--- config.mk ---
export PLATFORM = asap7
export DESIGN_NAME = vga_rom_scheduler
export DESIGN_NICKNAME = d
export VERILOG_FILES = /design/src/rtl/vga_rom_scheduler.sv
export SDC_FILE = /design/constraint.sdc
export NUM_CORES = 1
export LEC_CHECK = 0
export BUFFER_PORTS_ARGS = -buffer_cell BUFx3_ASAP7_75t_R
export CORE_MARGIN = 0.75
export CORE_UTILIZATION = 40
export CORNER = TC
export CTS_CLUSTER_DIAMETER = 25
export CTS_CLUSTER_SIZE = 12
export DETAILED_ROUTE_END_ITERATION = 8
export GPL_TIMING_DRIVEN = 0
export PLACE_DENSITY = 0.65
export SLEW_MARGIN = 20
export SYNTH_ARGS = -nofsm -noshare
export SYNTH_HDL_FRONTEND = slang
export SYNTH_SLANG_ARGS = --single-unit
--- constraint.sdc ---
# times in ps, capacitances in fF
create_clock -name clk_25M -period 310 [get_ports clk_25M]
set_input_delay 93 -clock clk_25M [delete_from_list [all_inputs] [get_ports clk_25M]]
set_output_delay 93 -clock clk_25M [all_outputs]
set_load 5 [all_outputs]
--- src/rtl/vga_rom_scheduler.sv ---
// rtl/vga_rom_scheduler.sv - VGA timing generator and single-port ROM read scheduler
// Display fetch inside the image window always wins the ROM port; the host gets idle cycles.
module vga_rom_scheduler #(
  parameter int H_TOTAL  = 800,
  parameter int H_ACTIVE = 640,
  parameter int H_FP     = 16,
  parameter int H_SYNC   = 96,
  parameter int V_TOTAL  = 525,
  parameter int V_ACTIVE = 480,
  parameter int V_FP     = 10,
  parameter int V_SYNC   = 2,
  parameter int IMG_X0   = 100,
  parameter int IMG_Y0   = 100,
  parameter int IMG_W    = 200,
  parameter int IMG_H    = 200,
  parameter int ADDR_W   = 16,
  parameter int ROM_LAT  = 1
) (
  input  logic              clk_25M,
  input  logic              reset,
  output logic [9:0]        h_count,
  output logic [9:0]        v_count,
  output logic              enable_V_Counter,
  output logic              hsync,
  output logic              vsync,
  output logic              video_on,
  output logic              win_on,
  output logic [ADDR_W-1:0] rom_addr,
  input  logic              host_req,
  input  logic [ADDR_W-1:0] host_addr,
  output logic              host_gnt,
  output logic              host_rvalid
);

  localparam logic [9:0] H_LAST = 10'(H_TOTAL - 1);
  localparam logic [9:0] H_PRE  = 10'(H_TOTAL - 2);
  localparam logic [9:0] V_LAST = 10'(V_TOTAL - 1);
  localparam logic [9:0] H_VIS  = 10'(H_ACTIVE);
  localparam logic [9:0] V_VIS  = 10'(V_ACTIVE);
  localparam logic [9:0] HS_BEG = 10'(H_ACTIVE + H_FP);
  localparam logic [9:0] HS_END = 10'(H_ACTIVE + H_FP + H_SYNC);
  localparam logic [9:0] VS_BEG = 10'(V_ACTIVE + V_FP);
  localparam logic [9:0] VS_END = 10'(V_ACTIVE + V_FP + V_SYNC);
  localparam logic [9:0] X_BEG  = 10'(IMG_X0);
  localparam logic [9:0] X_END  = 10'(IMG_X0 + IMG_W);
  localparam logic [9:0] Y_BEG  = 10'(IMG_Y0);
  localparam logic [9:0] Y_END  = 10'(IMG_Y0 + IMG_H);

  // Pipe word layout: {gnt, win, vid, vs, hs}; idle value has both syncs inactive-high.
  localparam logic [4:0] PIPE_IDLE = 5'b00011;

  logic              hs_raw;
  logic              vs_raw;
  logic              vid_raw;
  logic              win_raw;
  logic              gnt;
  logic [ADDR_W-1:0] pix_addr;
  logic [4:0]        pipe [ROM_LAT];

  always_ff @(posedge clk_25M or negedge reset) begin
    if (!reset) begin
      h_count          <= 10'd0;
      v_count          <= 10'd0;
      enable_V_Counter <= 1'b0;
    end else begin
      enable_V_Counter <= (h_count == H_PRE);
      if (h_count == H_LAST) begin
        h_count <= 10'd0;
        v_count <= (v_count == V_LAST) ? 10'd0 : v_count + 10'd1;
      end else begin
        h_count <= h_count + 10'd1;
      end
    end
  end

  always_comb begin
    hs_raw  = !((h_count >= HS_BEG) && (h_count < HS_END));
    vs_raw  = !((v_count >= VS_BEG) && (v_count < VS_END));
    vid_raw = (h_count < H_VIS) && (v_count < V_VIS);
    win_raw = (h_count >= X_BEG) && (h_count < X_END) &&
              (v_count >= Y_BEG) && (v_count < Y_END);
  end

  // Raster-order window pixels are consecutive, so a counter replaces (y-Y0)*W+(x-X0).
  always_ff @(posedge clk_25M or negedge reset) begin
    if (!reset) begin
      pix_addr <= '0;
    end else if ((h_count == H_LAST) && (v_count == V_LAST)) begin
      pix_addr <= '0;
    end else if (win_raw) begin
      pix_addr <= pix_addr + 1'b1;
    end
  end

  assign gnt      = reset & host_req & ~win_raw;
  assign host_gnt = gnt;
  assign rom_addr = gnt ? host_addr : pix_addr;

  always_ff @(posedge clk_25M or negedge reset) begin
    if (!reset) begin
      for (int i = 0; i < ROM_LAT; i++) pipe[i] <= PIPE_IDLE;
    end else begin
      pipe[0] <= {gnt, win_raw, vid_raw, vs_raw, hs_raw};
      for (int i = 1; i < ROM_LAT; i++) pipe[i] <= pipe[i-1];
    end
  end

  assign {host_rvalid, win_on, video_on, vsync, hsync} = pipe[ROM_LAT-1];

endmodule

Word level (Yosys, flattened, before mapping)

Index checks and enable logic that the tools add are counted.

Flip-flop bits (word level): 42
Word-level logic and storage cells: 39

Add/subtract/negate cells: 3
$lt $le $gt $ge: 10
Eq/ne operators: 3
Multiplexer cells: 5
Bitwise logic cells: 3
Reduce and logical (&&, ||, !) cells: 10

Operators with widths:

| kind                                                        | count |
|---|---|
| 2-to-1 mux 16 bit                                           | 3 |
| less-than comparator 10 x 9 -> 1 bit, second input constant | 4 |
| == test 10 bit, second input constant                       | 3 |
| adder 10 x 1 -> 10 bit, second input constant               | 2 |
| >= comparator 10 x 7 -> 1 bit, second input constant        | 2 |
| less-than comparator 10 bit, second input constant          | 2 |
| 2-to-1 mux 10 bit                                           | 2 |
| adder 16 x 1 -> 16 bit, second input constant               | 1 |
| >= comparator 10 bit, second input constant                 | 1 |
| >= comparator 10 x 9 -> 1 bit, second input constant        | 1 |
| logical AND 1 bit                                           | 7 |
| AND 1 bit                                                   | 2 |
| logical NOT 1 bit                                           | 2 |
| nonzero test 2 bit                                          | 1 |
| inverter 1 bit                                              | 1 |

Longest topological paths before layout

Gate-level depths: netlist (run 1).

Word-level depth: 7
Gate-level depth with buffers: 8

Worst setup path before layout (run 1)

Ideal clock, no wire load.

Path type: flip-flop to output port
Start point: register h_count[8]
End point: output port rom_addr[10]
Arrival: 294.6 ps
Data required time: 217.0 ps
Path slack: -77.6 ps
Stages on the path, launching flop included: 8
Cells stage by stage: DFFASRHQNx1 -> BUFx2 -> INVx1 -> AND4x1 -> AOI22x1 -> OAI21x1 -> BUFx2 -> AO21x1

Longest elaborated chain between the ends: 7
Elaborated cells between the ends (all ways): 8
Classes of those cells: order compare (2); mux (1); bitwise (2); reduce/logical (3)

RTL lines:

| what                                                                                         | line | RTL |
|---|---|---|
| from (decl)                                                                                  | 21   | `output logic [9:0] h_count,` |
| from (signal assigned)                                                                       | 71   | `h_count <= h_count + 10'd1;` |
| >= comparator 10 x 7 -> 1 bit / less-than comparator 10 x 9 -> 1 bit (equally long branches) | 80   | `win_raw = (h_count >= X_BEG) && (h_count < X_END) &&` |
| logical AND 1 bit (*) (2 in series)                                                          | 80   |  |
| logical AND 1 bit (*)                                                                        | 81   | `(v_count >= Y_BEG) && (v_count < Y_END);` |
| inverter 1 bit (*)                                                                           | 95   | `assign gnt = reset & host_req & ~win_raw;` |
| AND 1 bit (*)                                                                                | 95   |  |
| 2-to-1 mux 16 bit (*)                                                                        | 97   | `assign rom_addr = gnt ? host_addr : pix_addr;` |
| to (decl)                                                                                    | 28   | `output logic [ADDR_W-1:0] rom_addr,` |

Mark *: on every way between the ends. The rest lies on a longest branch, timed or not.

Final worst setup path (run 1)

Start point: register h_count[6]
End point: output port rom_addr[0]

The elaborated chain is that of the path after synthesis.

==> flow_summary.json, run 1 <==
{
  "r2r-end": "v_count[7]$_DFFE_PN0P_",
  "worstSetupPathDepth": 8,
  "ios": 62,
  "path_buf_inv": 3,
  "place_inst": 472,
  "netlist.top_cell.by_area": "DFFASRHQNx1",
  "seq_area_frac_synth_pct": 39.6,
  "path_max_fanout": 10,
  "drc_errors": 0,
  "slew_headroom_pct": 64.7,
  "hpwl_um": 629,
  "yosys-top-cells-area": "DFFASRHQNx1, AO21x1, INVx1",
  "first_pass_iters": 4,
  "skew_ps": 6.19,
  "synth_warnings": 1,
  "grt_max_degree": 44,
  "syn_inst": 298,
  "finalCritPeriodShare_pct": 137,
  "crit_family": "compound AO/OA/AOI/OAI gates",
  "synth_compound_area_share_pct": 21.5,
  "fp-row-count": 36,
  "clk_latency_ps": 55,
  "drv_cap": 0,
  "dieArea_um2": 133,
  "m3_usage_pct": 17.8,
  "path_class": "flip-flop to output port",
  "rsz0062_at_grt": "yes",
  "viasPerCell": 6.53,
  "synth-async-reset-ratio_pct": 100,
  "critPathSlowestCell": "DFFASRHQNx1",
  "root_buffer": "BUFx2",
  "antenna_cells": 0,
  "busiest_layer": "M2",
  "synth_top_area_share_pct": 39.6,
  "final-hold-violation-count": 0,
  "setup_slack_ps": -114,
  "critPathRequiredTime_ps": 217,
  "place.gp.congestion": 0.548,
  "r2r_cells": 6,
  "syn_to_final_growth_pct": 40.0,
  "stdcell_count": 518,
  "finalMaxSlewViolations": 0,
  "run_status": "finished, violations left",
  "cts.clk_slew.worst_paths_ps": 39,
  "grt_pass1_wl_um": 1500,
  "grt_pass1_vias": 3220,
  "drtAntennaViolNets": 0,
  "worst_slew_pin_slew_ps": 113,
  "synth-xor-area-share_pct": 4.79,
  "port_buffers": 61,
  "cpPeakStageDelay_ps": 73,
  "cp.arrival_ps": 331,
  "fp.coreArea_um2": 97.1,
  "vias": 3383,
  "synth_flop_cell": "DFFASRHQNx1",
  "cts_buffers": 5,
  "htree_levels": 2,
  "power_density_mw_per_mm2": 3630,
  "crit_top_cell": "BUFx6f",
  "crit_path_end_kind": "output port",
  "hold-worst-slack_ps": 51.3,
  "peakVddDrop_uv": 1660,
  "syn_area_um2": 40.2,
  "synth_area_per_cell_um2": 0.135,
  "r2r-start": "h_count[4]$_DFF_PN0_",
  "worstSetupStartpointType": "flip-flop",
  "p_leak_nw": 60.1,
  "grt-ovfl-total": 0,
  "die_h_um": 11.5,
  "r2r_setup_slack_ps": -31,
  "violations": "setup timing",
  "use_m4_pct": 2.45,
  "grt_usage_pct": 8.51,
  "use_m2_pct": 19.1,
  "synth.distinct_cells": 28,
  "drtIter0Drc": 46,
  "yosys_register_bits": 42,
  "period_needed_ps": 424,
  "max_freq_ghz": 2.36,
  "cts_sinks": 42,
  "nNetsFinal": 464,
  "fp.dieW_um": 11.5,
  "place_ws_ps": -120,
  "yosys.area_share.adder_pct": 0,
  "drive_above_1_share_pct": 48.0,
  "hold_class": "input pin to async pin",
  "synthSimpleGateAreaFrac_pct": 24.2,
  "start_util_pct": 41.4,
  "crit_chain": "OR2x2 -> AOI21x1 -> AOI22x1 -> BUFx6f -> BUFx12f -> OA211x2 -> AO21x2 -> BUFx6f",
  "routedWlPerCell_um": 1.78,
  "wirelength_um": 924,
  "cts_max_path_buffers": 2,
  "finalSetupViolations": 42,
  "synth_comb_area_leader": "simple AND/OR/NAND/NOR gates",
  "cts_tree": "built"
}
==> cell usage in the layout, fill, tap and decap left out, drive strengths merged <==
cell	synthesis	final
OAI21	2	2
OR4	15	15
AND5	5	5
OR3	13	13
AND4	6	6
OA211	16	16
AOI21	5	5
OR2	9	9
XNOR2	11	11
TIEHI	1	42
AO31	8	8
BUF	22	128
AO32	2	2
NAND2	6	6
OR5	10	10
AND3	15	15
NOR3	2	2
INV	51	52
NOR2	9	9
OA21	4	4
AO21	26	26
AOI22	2	2
AND2	11	11
XOR2	1	1
DFFASRHQN	42	42
OA31	4	4
==> synthesized netlist by cell type (4+ instances only) <==
cell type / number
INVx1: 51
DFFASRHQNx1: 42
AO21x1: 26
BUFx2: 20
OA211x2: 16
AND3x1: 15
OR4x1: 15
OR3x1: 13
AND2x2: 11
XNOR2x2: 11
OR5x1: 10
NOR2x1: 9
OR2x2: 9
AO31x2: 8
AND4x1: 6
NAND2x1: 6
AND5x1: 5
AOI21x1: 5
OA21x2: 4
OA31x2: 4
==> metal layers <==
metal  wire length [µm]  share of wire (%)  vias up
M2                  355                 38     1839
M7                    0                  0        -
M4                   81                8.8       34
M5                   22                2.4        0
M1                    -                  -     1291
M3                  465                 50      219
M6                    0                  0        0
==> worst max path at each step <==
| stage | from | to |
|---|---|---|
| after floorplan | v_count[8]$_DFFE_PN0P_ | rom_addr[12] |
| after global placement | reset | rom_addr[5] |
| after detailed placement | reset | rom_addr[5] |
| after CTS | v_count[7]$_DFFE_PN0P_ | rom_addr[5] |
| after global routing | v_count[7]$_DFFE_PN0P_ | rom_addr[0] |
| final | h_count[6]$_DFF_PN0_ | rom_addr[0] |
==> power breakdown <==
part           internal (mW)  switching, mW  total (mW)
clock network         0.0241         0.0514      0.0755
registers             0.0933      0.0000501      0.0934
logic                 0.0165         0.0185      0.0351
total                  0.134         0.0700       0.204
==> what timing repair did <==
item,CTS,global route
pin swaps,13,10
gates cloned,2,1
setup endpoints to repair,42,45
resized for setup,62,8
hold buffers,0,0
setup buffers,30,6
endpoints found under the hold margin,0,0
==> worst register-to-register path, stage delays in order (launching register included) <==
cell	delay, ps
DFFASRHQNx1	80
BUFx3	29
OR5x1	42
OR5x1	58
OR5x1	70
NOR2x1	21
XNOR2x2	26
==> metrics by stage <==
stage / cell area, µm² / power, mW / utilization [%] / setup TNS, ps
after floorplan: 42.6 / 0.114 / - / -817
after global placement: 50.0 / 0.128 / 51.5 / -2463
after detailed placement: 50.0 / 0.128 / 51.5 / -2528
after CTS: 55.4 / 0.206 / 57.1 / -2382
after global routing: 56.2 / 0.213 / 57.9 / -2802
final: 56.2 / 0.204 / 57.9 / -2298
==> logic make-up after synthesis <==
logic type | Yosys count
AND/OR/NAND/NOR | 101
buffers and inverters | 73
AO/OA/AOI/OAI | 69
flip-flops | 42
XOR/XNOR | 12
other | 1
==> final cells by class <==
class / count / area [µm²]
sequential: 42 / 15.9
clock buffer: 7 / 0.510
clock inverter: 1 / 0.0729
tap: 72 / 2.10
timing repair buffer: 100 / 10.2
buffer: 21 / 2.55
tie: 42 / 1.84
fill: 532 / 40.9
multi-input combinational: 182 / 20.7
inverter: 51 / 2.36
==> sequential cells by signal, indices dropped and copies added (netlist names) <==
register	cells
pix_addr	16
h_count	10
v_count	10
pipe	5
enable_V_Counter	1
Power figures use the tool's default switching activity.
==> run 2, diff against run 1 <==
- CORE_UTILIZATION: 40 -> 45
- PLACE_DENSITY: 0.65 -> 0.71
==> flow_summary.json, run 2 (synthesis results as in run 1) <==
{
  "grt-ovfl-total": 0,
  "r2r_setup_slack_ps": -26,
  "power.combinational.fraction_pct": 16.6,
  "finalMaxSlewViolations": 0,
  "finalSetupViolations": 42,
  "r2r-start": "h_count[2]$_DFF_PN0_",
  "power_frac_clock_pct": 39.5,
  "final_common_cell": "BUFx3",
  "power_density_mw_per_mm2": 3760,
  "routedWlPerCell_um": 1.75,
  "crit_path_end_kind": "output port",
  "cts_buffers": 5,
  "fp.coreArea_um2": 86.3,
  "hold_class": "input pin to async pin",
  "hold_buffers": 0,
  "power.internal_uw": 140,
  "largest_reg_flops": 16,
  "largest_register": "pix_addr",
  "violations": "setup timing",
  "final-hold-violation-count": 0,
  "drv_cap": 0,
  "hpwl_um": 612,
  "switching_share_pct": 34.2,
  "start_util_pct": 46.6,
  "grt_pass1_wl_um": 1490,
  "rsz0062_at_grt": "yes",
  "port_buffers": 61,
  "place.gp.congestion": 0.576,
  "peakVddDrop_uv": 1350,
  "fp.dieW_um": 10.9,
  "drive_above_1_share_pct": 49.0,
  "run_status": "finished, violations left",
  "stdcell_count": 521,
  "cts_max_path_buffers": 2,
  "cts_tree": "built",
  "drtAntennaViolNets": 0,
  "first_pass_iters": 4,
  "root_buffer": "BUFx2",
  "r2r-end": "v_count[7]$_DFFE_PN0P_",
  "worstSetupStartpointType": "flip-flop",
  "syn_to_final_growth_pct": 41.0,
  "cp.arrival_ps": 334,
  "drtIter0Drc": 98,
  "skew_ps": 6.31,
  "path_max_fanout": 8,
  "clk_latency_ps": 57,
  "period_needed_ps": 427,
  "regArea_um2": 15.9,
  "vias": 3365,
  "finalCritPeriodShare_pct": 138,
  "power.switching_uw": 72.7,
  "dieArea_um2": 120,
  "wirelength_um": 911,
  "drc_errors": 0,
  "grt_pass1_vias": 3168,
  "tns_ps": -2333,
  "grt_usage_pct": 9.41,
  "reg_top3": "pix_addr (16), h_count (10), v_count (10)",
  "fillerInstances": 460,
  "slew_headroom_pct": 58.3,
  "max_freq_ghz": 2.34,
  "ios": 62,
  "path_class": "flip-flop to output port",
  "setup_slack_ps": -117,
  "fp-row-count": 34,
  "p_leak_nw": 61.0,
  "cts.clk_slew.worst_paths_ps": 42,
  "worst_slew_pin_slew_ps": 134,
  "htree_levels": 2,
  "p_seq_share_pct": 43.9,
  "multi_input_comb_area_um2": 20.8,
  "die_h_um": 10.9,
  "nNetsFinal": 471,
  "layout_common_cells": "BUFx3, INVx1, DFFASRHQNx1, TIEHIx1, BUFx6f",
  "antenna_cells": 0,
  "viasPerCell": 6.46,
  "grt_max_degree": 44,
  "critPathRequiredTime_ps": 217,
  "r2r_cells": 7,
  "cts_sinks": 42,
  "place_inst": 468
}
run 2: cell types whose count changed in the layout (fill, tap and decap cells not counted), sizes merged:
cell  before  now
BUF      128  134
INV       52   53
run 2: per-layer routing:
metal  vias up  track usage (%)  wire length (µm)
M7           -                0                 0
M6           0                0                 0
M5           0             1.87                19
M4          34             2.96                93
M3         215             19.5               455
M2        1811             21.4               342
M1        1305                -                 -
run 2: per-stage QoR:
stage | util, % | cell area (µm²) | power (mW) | worst slack, ps | hold WS, ps
4_1_cts | 65.1 | 56.1 | 0.213 | -114 | 51.4
2_1_floorplan | - | 42.6 | 0.114 | -40.9 | 54.7
5_1_grt | 65.7 | 56.6 | 0.219 | -127 | 42.9
3_3_place_gp | 57.8 | 49.9 | 0.128 | -120 | 57.0
3_5_place_dp | 57.8 | 49.9 | 0.128 | -120 | 58.0
6_report | 65.7 | 56.6 | 0.213 | -117 | 42.5
run 2: critical path: stages (launching register included):
cell         delay, ps
DFFASRHQNx1         80
OR2x2               35
AOI21x1             17
AOI22x1             21
BUFx6f              27
BUFx12f             19
OA211x2             31
AO21x2              27
BUFx6f              19
run 2: cell type report:
class	instances	area share [%]
clock buffer	6	0.952
sequential	42	28.1
multi-input combinational	182	36.7
tap	68	3.50
buffer	21	4.20
clock inverter	2	0.257
tie	42	3.24
timing repair buffer	107	18.8
inverter	51	4.22
run 2: timing repair:
item / in CTS / in global routing
pin swaps: 13 / 9
gates resized for setup: 56 / 8
gates cloned: 3 / 0
endpoints found under the setup margin: 42 / 45
endpoints found under the hold margin: 0 / 0
setup buffers: 38 / 6
run 2: worst max path at each step:
stage / depth (start not counted) / start / end / slack (ps)
finish: 8 / h_count[6]$_DFF_PN0_ / rom_addr[12] / -117
global route: 8 / h_count[6]$_DFF_PN0_ / rom_addr[12] / -127
CTS: 9 / h_count[8]$_DFF_PN0_ / rom_addr[2] / -114
detailed placement: 6 / reset / rom_addr[11] / -120
global placement: 6 / reset / rom_addr[11] / -120
floorplan: 6 / v_count[8]$_DFFE_PN0P_ / rom_addr[12] / -41
run 2: power by group through the flow:
stage                     clock network (mW)  registers [mW]  logic (mW)
after floorplan                            0          0.0970      0.0174
after global placement                     0          0.0970      0.0309
after detailed placement                   0          0.0970      0.0310
after CTS                             0.0847          0.0933      0.0354
after global routing                  0.0889          0.0933      0.0371
final                                 0.0841          0.0933      0.0353
==> run 3, diff against run 2 <==
- CELL_PAD_IN_SITES_DETAIL_PLACEMENT: default -> 1
- CELL_PAD_IN_SITES_GLOBAL_PLACEMENT: default -> 1
- CORE_UTILIZATION: 45 -> 40
- PLACE_DENSITY: 0.71 -> 0.78
==> flow_summary.json, run 3 (synthesis results as in run 1) <==
{
  "grt_max_degree": 44,
  "regArea_um2": 15.9,
  "fp.coreArea_um2": 97.1,
  "power.combinational.fraction_pct": 17.2,
  "worstSetupStartpointType": "flip-flop",
  "cts.clk_slew.worst_paths_ps": 42,
  "start_util_pct": 41.4,
  "finalPower_uw": 206,
  "violations": "setup timing",
  "finalMaxSlewViolations": 0,
  "skew_ps": 6.42,
  "routedWlPerCell_um": 1.97,
  "root_buffer": "BUFx2",
  "first_pass_iters": 4,
  "ios": 62,
  "critPathRequiredTime_ps": 217,
  "drive_above_1_share_pct": 50.0,
  "path_max_fanout": 7,
  "multi_input_comb_area_um2": 20.8,
  "port_buffers": 61,
  "cts_max_path_buffers": 2,
  "switching_share_pct": 35.0,
  "viasPerCell": 6.57,
  "grt_pass1_vias": 3365,
  "cts_tree": "built",
  "p_leak_nw": 62.8,
  "place.gp.congestion": 0.545,
  "fillerInstances": 732,
  "r2r-start": "h_count[4]$_DFF_PN0_",
  "power.internal_uw": 134,
  "r2r_setup_slack_ps": -37,
  "reg_top3": "pix_addr (16), h_count (10), v_count (10)",
  "cts_buffers": 5,
  "fp.dieW_um": 11.5,
  "grt_usage_pct": 9.63,
  "m3_usage_pct": 20.9,
  "use_m4_pct": 2.03,
  "grt-ovfl-total": 0,
  "power_frac_clock_pct": 37.6,
  "final-hold-violation-count": 0,
  "final_common_cell": "BUFx3",
  "drv_cap": 0,
  "period_needed_ps": 426,
  "htree_levels": 2,
  "setup.worst_path.start": "h_count[8]$_DFF_PN0_",
  "nNetsFinal": 478,
  "cts_sinks": 42,
  "crit_path_end_kind": "output port",
  "setup_slack_ps": -116,
  "clk_latency_ps": 56,
  "finalSetupViolations": 42,
  "finalCritPeriodShare_pct": 137,
  "peakVddDrop_uv": 1820,
  "largest_register": "pix_addr",
  "slew_headroom_pct": 63.8,
  "vias": 3494,
  "fin_util_pct": 59.2,
  "power_density_mw_per_mm2": 3590,
  "largest_reg_flops": 16,
  "cp.arrival_ps": 333,
  "wirelength_um": 1050,
  "drtAntennaViolNets": 0,
  "fp-row-count": 36,
  "layout_common_cells": "BUFx3, INVx1, DFFASRHQNx1, TIEHIx1, BUFx6f",
  "antenna_cells": 0,
  "drtIter0Drc": 71,
  "dieArea_um2": 133,
  "syn_to_final_growth_pct": 43.0,
  "rsz0062_at_grt": "yes",
  "grt_pass1_wl_um": 1680,
  "max_freq_ghz": 2.35,
  "power.switching_uw": 72.3,
  "run_status": "finished, violations left",
  "use_m2_pct": 21.5,
  "p_seq_share_pct": 45.2,
  "busiest_layer": "M2",
  "drc_errors": 0,
  "die_h_um": 11.5,
  "hpwl_um": 685,
  "hold_class": "input pin to async pin",
  "path_class": "flip-flop to output port",
  "worst_slew_pin_slew_ps": 116
}
run 3: final cells by class:
type,count,area share (%)
plain buffers,18,3.48
clock buffers,7,0.888
clock inverters,1,0.127
inverters,51,4.19
multi-input cells,182,36.2
flip-flops and latches,42,27.7
well taps,72,3.65
tie cells,42,3.20
repair buffers,117,20.6
run 3: critical path, cell delays in order (launching register included):
cell and delay, ps:
DFFASRHQNx1 63, BUFx3 24, INVx3 7, AND4x1 34, AOI22x1 24, BUFx6f 28
BUFx12f 19, OA211x2 31, AO21x2 27, BUFx6f 20
run 3: power groups by stage:
stage,registers [mW],clock network (mW),logic [mW]
2_1_floorplan,0.0970,0,0.0174
4_1_cts,0.0933,0.0779,0.0355
5_1_grt,0.0933,0.0825,0.0373
3_5_place_dp,0.0970,0,0.0312
6_report,0.0933,0.0776,0.0355
3_3_place_gp,0.0970,0,0.0310
run 3: final timing paths:
| kind | depth (start not counted) | to |
|---|---|---|
| hold reg to reg | 0 | h_count[0]$_DFF_PN0_ |
| setup / recovery | 9 | rom_addr[14] |
| max in group asynchronous | 1 | pipe[0]$_DFF_PN1_ |
| min in group clk_25M | 0 | h_count[0]$_DFF_PN0_ |
| setup reg to reg | 7 | v_count[7]$_DFFE_PN0P_ |
| hold / removal | 1 | v_count[3]$_DFFE_PN0P_ |
run 3: layer usage:
metal	up-vias	part of all wire, %	wire length (µm)
M7	-	0	0
M1	1319	-	-
M4	35	8.3	87
M5	0	2.6	27
M2	1941	36	376
M6	0	0	0
M3	199	53	555
run 3: per-stage QoR:
stage	hold WS (ps)	setup slack, ps	instances	setup TNS [ps]	cell area [µm²]
4_1_cts	50.8	-118	518	-2402	56.0
3_3_place_gp	58.5	-120	472	-2568	50.0
5_1_grt	43.7	-127	532	-3142	57.4
3_5_place_dp	59.7	-121	472	-2656	50.0
6_report	45.5	-116	532	-2641	57.4
2_1_floorplan	54.7	-40.9	339	-817	42.6
run 3: what timing repair did:
item                                    CTS  global route
hold buffers                              0             0
cloned                                    2             1
endpoints found under the setup margin   42            47
gates resized for setup                  60            15
setup buffers                            36            17
pin swaps                                23            14
